--- config.mk ---
export PLATFORM = ihp-sg13g2
export DESIGN_NAME = dec_mult_seq_ctrl_flat
export DESIGN_NICKNAME = d
export VERILOG_FILES = /design/src/rtl/dec_mult_pkg.sv /design/src/rtl/dec_mult_seq_ctrl_if.sv /design/src/rtl/dec_mult_seq_ctrl_bcd_digit_add.sv /design/src/rtl/dec_mult_seq_ctrl.sv /design/src/flat_wrapper.sv
export SDC_FILE = /design/constraint.sdc
export NUM_CORES = 1
export LEC_CHECK = 0
export BUFFER_PORTS_ARGS = -buffer_cell sg13g2_buf_2
export CAP_MARGIN = 20
export CORE_UTILIZATION = 45
export DETAILED_ROUTE_END_ITERATION = 6
export PLACE_DENSITY_LB_ADDON = 0.08
export RECOVER_POWER = 50
export SYNTH_ARGS = -nofsm -noshare
export SYNTH_HDL_FRONTEND = slang
export SYNTH_HIERARCHICAL = 1
export SYNTH_SLANG_ARGS = --single-unit
--- constraint.sdc ---
create_clock -name clk -period 5.1 [get_ports clk]
set_input_delay 0.51 -clock clk [delete_from_list [all_inputs] [get_ports clk]]
set_output_delay 0.51 -clock clk [all_outputs]
set_load 0.02 [all_outputs]
--- src/rtl/dec_mult_pkg.sv ---
// dec_mult_pkg: shared types, constants and digit checks for the sequential BCD multiplier
package dec_mult_pkg;
    localparam int NDIG_DEFAULT = 4;
    localparam int DIG_W = 4;
    localparam logic [DIG_W-1:0] BCD_CORR = 4'd6;

    typedef enum logic [1:0] {IDLE, SHIFT, ADD, DONE} state_t;

    function automatic logic bad_digit(input logic [DIG_W-1:0] d);
        return d > 4'd9;
    endfunction
endpackage

--- src/rtl/dec_mult_seq_ctrl_if.sv ---
// dec_mult_seq_ctrl_if: operand/product valid-ready bus of the sequential BCD multiplier
interface dec_mult_seq_ctrl_if #(parameter int NDIG = dec_mult_pkg::NDIG_DEFAULT);
    logic              in_valid;
    logic              in_ready;
    logic [4*NDIG-1:0] a_bcd;
    logic [4*NDIG-1:0] b_bcd;
    logic              out_valid;
    logic              out_ready;
    logic [8*NDIG-1:0] p_bcd;
    logic              err;
    logic              busy;

    modport master (
        output in_valid, a_bcd, b_bcd, out_ready,
        input  in_ready, out_valid, p_bcd, err, busy
    );

    modport slave (
        input  in_valid, a_bcd, b_bcd, out_ready,
        output in_ready, out_valid, p_bcd, err, busy
    );
endinterface

--- src/rtl/dec_mult_seq_ctrl_bcd_digit_add.sv ---
// bcd_digit_add: one BCD digit adder with carry in/out, +6 correction on decimal overflow
module bcd_digit_add
    import dec_mult_pkg::*;
(
    input  logic [DIG_W-1:0] a,
    input  logic [DIG_W-1:0] b,
    input  logic             ci,
    output logic [DIG_W-1:0] s,
    output logic             co
);
    logic [DIG_W:0] raw;

    always_comb begin
        raw = {1'b0, a} + {1'b0, b} + {{DIG_W{1'b0}}, ci};
        co  = raw > 5'd9;
        s   = co ? raw[DIG_W-1:0] + BCD_CORR : raw[DIG_W-1:0];
    end
endmodule

--- src/rtl/dec_mult_seq_ctrl.sv ---
// dec_mult_seq_ctrl: shift-and-add BCD multiplier, multiplier digits consumed MSD first,
// one ADD cycle per unit of the current multiplier digit.
module dec_mult_seq_ctrl
    import dec_mult_pkg::*;
#(
    parameter int NDIG = NDIG_DEFAULT
) (
    input  logic clk,
    input  logic rst_n,
    dec_mult_seq_ctrl_if.slave bus
);
    localparam int IW = NDIG > 1 ? $clog2(NDIG) : 1;
    localparam int PW = 8 * NDIG;

    state_t            state, nxt;
    logic [4*NDIG-1:0] a_q, b_q;
    logic [PW-1:0]     acc, sum;
    logic [PW-1:0]     a_ext;
    logic [2*NDIG:0]   cy;
    logic              cy_top;
    logic [DIG_W-1:0]  rep, cur_dig;
    logic [IW-1:0]     dig_idx;
    logic              err_q, in_bad, last_dig;

    always_comb begin
        in_bad = 1'b0;
        for (int k = 0; k < NDIG; k++)
            in_bad = in_bad | bad_digit(bus.a_bcd[4*k +: 4]) | bad_digit(bus.b_bcd[4*k +: 4]);
    end

    assign a_ext    = {{(4*NDIG){1'b0}}, a_q};
    assign cur_dig  = b_q[4*dig_idx +: 4];
    assign last_dig = dig_idx == '0;
    assign cy[0]    = 1'b0;
    assign cy_top   = cy[2*NDIG];

    for (genvar g = 0; g < 2*NDIG; g++) begin : g_add
        bcd_digit_add u_dig (
            .a  (acc[4*g +: 4]),
            .b  (a_ext[4*g +: 4]),
            .ci (cy[g]),
            .s  (sum[4*g +: 4]),
            .co (cy[g+1])
        );
    end

    always_ff @(posedge clk or negedge rst_n)
        if (!rst_n) state <= IDLE;
        else state <= nxt;

    always_comb begin
        nxt = state;
        case (state)
            IDLE:  nxt = bus.in_valid ? (in_bad ? DONE : SHIFT) : IDLE;
            SHIFT: nxt = cur_dig != '0 ? ADD : (last_dig ? DONE : SHIFT);
            ADD:   nxt = rep != 4'd1 ? ADD : (last_dig ? DONE : SHIFT);
            DONE:  nxt = bus.out_ready ? IDLE : DONE;
            default: nxt = IDLE;
        endcase
    end

    always_ff @(posedge clk or negedge rst_n)
        if (!rst_n) begin
            a_q     <= '0;
            b_q     <= '0;
            acc     <= '0;
            rep     <= '0;
            dig_idx <= '0;
            err_q   <= 1'b0;
        end else begin
            case (state)
                IDLE: if (bus.in_valid) begin
                    a_q     <= bus.a_bcd;
                    b_q     <= bus.b_bcd;
                    acc     <= '0;
                    rep     <= '0;
                    dig_idx <= IW'(NDIG - 1);
                    err_q   <= in_bad;
                end
                SHIFT: begin
                    acc <= {acc[PW-5:0], 4'h0};
                    rep <= cur_dig;
                    if (cur_dig == '0 && !last_dig) dig_idx <= dig_idx - 1'b1;
                end
                ADD: begin
                    acc <= sum;
                    rep <= rep - 1'b1;
                    if (rep == 4'd1 && !last_dig) dig_idx <= dig_idx - 1'b1;
                end
                default: ;
            endcase
        end

    // the product can never exceed 2*NDIG digits, so the top carry must stay clear
    always_ff @(posedge clk)
        if (rst_n && state == ADD) assert (!cy_top);

    assign bus.in_ready  = state == IDLE;
    assign bus.busy      = state != IDLE;
    assign bus.out_valid = state == DONE;
    assign bus.p_bcd     = acc;
    assign bus.err       = err_q;
endmodule

--- src/flat_wrapper.sv ---
// flat-port wrapper written by rule: the top's interface ports become plain ports
module dec_mult_seq_ctrl_flat import dec_mult_pkg::*;
#(
    parameter int NDIG = NDIG_DEFAULT
)
  (clk, rst_n, bus_in_valid, bus_a_bcd, bus_b_bcd, bus_out_ready, bus_in_ready, bus_out_valid, bus_p_bcd, bus_err, bus_busy);
  dec_mult_seq_ctrl_if #(.NDIG(NDIG)) bus_i ();
  input  logic clk;
  input  logic rst_n;
  input wire logic [$bits(bus_i.in_valid)-1:0] bus_in_valid;
  input wire logic [$bits(bus_i.a_bcd)-1:0] bus_a_bcd;
  input wire logic [$bits(bus_i.b_bcd)-1:0] bus_b_bcd;
  input wire logic [$bits(bus_i.out_ready)-1:0] bus_out_ready;
  output wire logic [$bits(bus_i.in_ready)-1:0] bus_in_ready;
  output wire logic [$bits(bus_i.out_valid)-1:0] bus_out_valid;
  output wire logic [$bits(bus_i.p_bcd)-1:0] bus_p_bcd;
  output wire logic [$bits(bus_i.err)-1:0] bus_err;
  output wire logic [$bits(bus_i.busy)-1:0] bus_busy;
  assign bus_i.in_valid = bus_in_valid;
  assign bus_i.a_bcd = bus_a_bcd;
  assign bus_i.b_bcd = bus_b_bcd;
  assign bus_i.out_ready = bus_out_ready;
  assign bus_in_ready = bus_i.in_ready;
  assign bus_out_valid = bus_i.out_valid;
  assign bus_p_bcd = bus_i.p_bcd;
  assign bus_err = bus_i.err;
  assign bus_busy = bus_i.busy;
  dec_mult_seq_ctrl #(.NDIG(NDIG)) u_core (.clk(clk), .rst_n(rst_n), .bus(bus_i));
endmodule
==> key figures <==
Outcome
  • Status: finished, violations left
  • Failing checks: max-fanout violations

Route
  • Mean routed wirelength per cell: 23.94 µm
  • TritonRoute pass-1 iters: 4
  • Wl on Metal2: 15820 µm
  • Metal4 wire length: 813 µm
  • WL final: 29700 µm
  • Drt initial violations: 490
  • DR vias: 8201
  • Via/cell ratio: 6.608
  • Post-DRT Antenna Nets: 0
  • # DRC: 0
  • Metal3 wire len: 13060 µm

Worst setup path
  • Max FO, Critical Path: 4
  • Crit path arrival time: 5.04 ns
  • Worst path max stage delay: 0.19 ns
  • Worst setup SP type: register
  • Crit path max-delay family: compound AO/OA/AOI/OAI gates
  • Critical path type: register to register
  • Most frequent CP cell: o21ai_1
  • Worst reg2reg path depth: 39
  • CP max-delay cell: or2_2
  • Buf/Inv on CP: 1
  • Crit path depth: 39
  • Worst EP required: 5.27 ns
  • Critical path capture point type: register

STA
  • Fin crit period: 4.876 ns
  • Worst-case clock skew: 0.01280 ns
  • Setup TNS: 0 ns
  • Max-slew violations: 0
  • Hold Vio Cnt, Final: 0
  • RSZ-0062 raised after global routing: yes
  • Relative max-transition margin: 79.52%
  • Least-Margin Pin Slew: 0.5136 ns
  • # setup viols final: 0
  • FMAX: 205.1 MHz
  • Final period util: 95.60%
  • Max-fanout violation count: 1

Floorplanning
  • Rows: 47
  • IO Pins: 72
  • Die area: 46580 µm²
  • Initial Util: 45.89%
  • Die Span Y: 215.8 µm
  • Width of the die: 215.8 µm
  • Tap Cells: 0
  • Core box area: 32060 µm²

Global route
  • Vias in the first global route: 8019
  • GRT Resource Usage Total: 8.445%
  • First-pass GRT wire length: 48100 µm
  • GR Overflow Total: 0
  • Initial antenna violation count: 0
  • Largest net degree at the start of global routing: 17

Run
  • Max Cap Viol: 0

Layout
  • Area grow syn2layout: 7.276%
  • Antenna Cells: 0
  • Final Util: 49.22%
  • Share of layout cells above drive strength 1: 10.15%
  • Final net count: 1264

Min path
  • Hold path cells: 2
  • Hold WC Path Type: register to register

Synth
  • Post-Syn Area: 14710 µm²
  • Avg Cell Area, Syn: 14.07 µm²
  • Synth warnings: 12
  • Gate Count Post-Synth: 1046

Clocking
  • Clock buffer depth: 2
  • Clk root buf: buf_8
  • Clock latency on the worst-skew pair: 0.30 ns
  • H-Tree Depth: 4
  • Clock sink count: 73
  • Clk slew on worst S/H paths: 0.03 ns
  • Inserted Clock Buffers: 17
  • CTS tree: built

Power and ir drop
  • Maximum VDD drop: 6.952 mV
  • PwrDens: 304.1 nW/µm²
  • Leakage power: 1093 nW

Place
  • RePlAce Congestion: 0.5158
  • Final HPWL from detailed placement: 23400 µm
  • PortBufs: 71
metal layers:
metal / track usage (%) / vias to the layer above / share of wire [%]
Metal1: - / 4260 / -
Metal2: 21.33 / 3749 / 53
Metal3: 13.21 / 190 / 44
Metal4: 0.05697 / 2 / 2.7
Metal5: 0 / - / 0.034
repair_timing:
action,4_1_cts,5_1_grt
setup buffers,0,12
hold buffers,0,0
setup endpoints to repair,0,7
resized for setup,0,5
worst register-to-register path: cells and delay by family, from the launching register on:
family	cells	stage delay, ns
mux	1	0.17
simple gates	8	1.16
flops	1	0.18
buf+inv	1	0.09
compound gates	29	3.15
where the power goes:
| group | internal [mW] | switching, mW |
|---|---|---|
| sequential | 1.17 | 0.214 |
| clock | 0.491 | 0.203 |
| combinational | 1.18 | 1.53 |
flip-flops by register name, summed over array words and instances, names as in the netlist:
name and cells:
u_core/b_q 16, u_core/state 2, u_core/bus.p_bcd 32, u_core/bus.err 1, u_core/a_q 16, u_core/dig_idx 2
u_core/rep 4
per-stage QoR:
stage / total power, mW / std cells / instance area [µm²] / hold WS [ns] / worst slack [ns]
after floorplan: 3.727 / 1088 / 15020 / 0.2987 / -0.3840
after global placement: 4.054 / 1197 / 14850 / 0.2875 / 0.1695
after detailed placement: 4.046 / 1197 / 14850 / 0.2921 / 0.1055
after CTS: 4.756 / 1229 / 15690 / 0.3010 / 0.08162
after global routing: 5.167 / 1241 / 15780 / 0.3238 / -0.2678
final: 4.800 / 1241 / 15780 / 0.2964 / 0.2245
final timing paths:
kind | slack (ns) | from | to
max | 0.22 | u_core/bus.p_bcd[0] | u_core/bus.p_bcd[30]
min | 0.30 | u_core/bus.err | u_core/bus.err
max reg2reg | 0.22 | u_core/bus.p_bcd[0] | u_core/bus.p_bcd[30]
min reg2reg | 0.30 | u_core/bus.err | u_core/bus.err
max in group asynchronous | 3.63 | rst_n | u_core/bus.p_bcd[7]
min in group asynchronous | 0.47 | rst_n | u_core/b_q[9]
cells in the final DEF, fill, tap and decap left out, types with 24 or more instances in the layout:
| cell type | n |
|---|---|
| a21oi_1 | 154 |
| a221oi_1 | 47 |
| a22oi_1 | 47 |
| and2_1 | 25 |
| and3_1 | 24 |
| buf_1 | 176 |
| buf_2 | 64 |
| dfrbpq_1 | 72 |
| inv_1 | 48 |
| mux2_1 | 69 |
| nand2_1 | 30 |
| nand3_1 | 26 |
| nand4_1 | 34 |
| nor2_1 | 32 |
| nor2b_1 | 36 |
| nor3_1 | 55 |
| nor4_1 | 25 |
| o21ai_1 | 91 |
| or2_2 | 24 |
| tielo | 43 |
area by class of cell:
class / instances / area (µm²)
inverters: 41 / 223.2
tie cells: 43 / 312.1
multi-input cells: 820 / 9025
clock buffers: 25 / 807.4
flip-flops and latches: 73 / 3578
repair buffers: 232 / 1800
clock inverters: 7 / 38.10
fillers: 1947 / 16280
(Power assumes the default switching activity.)
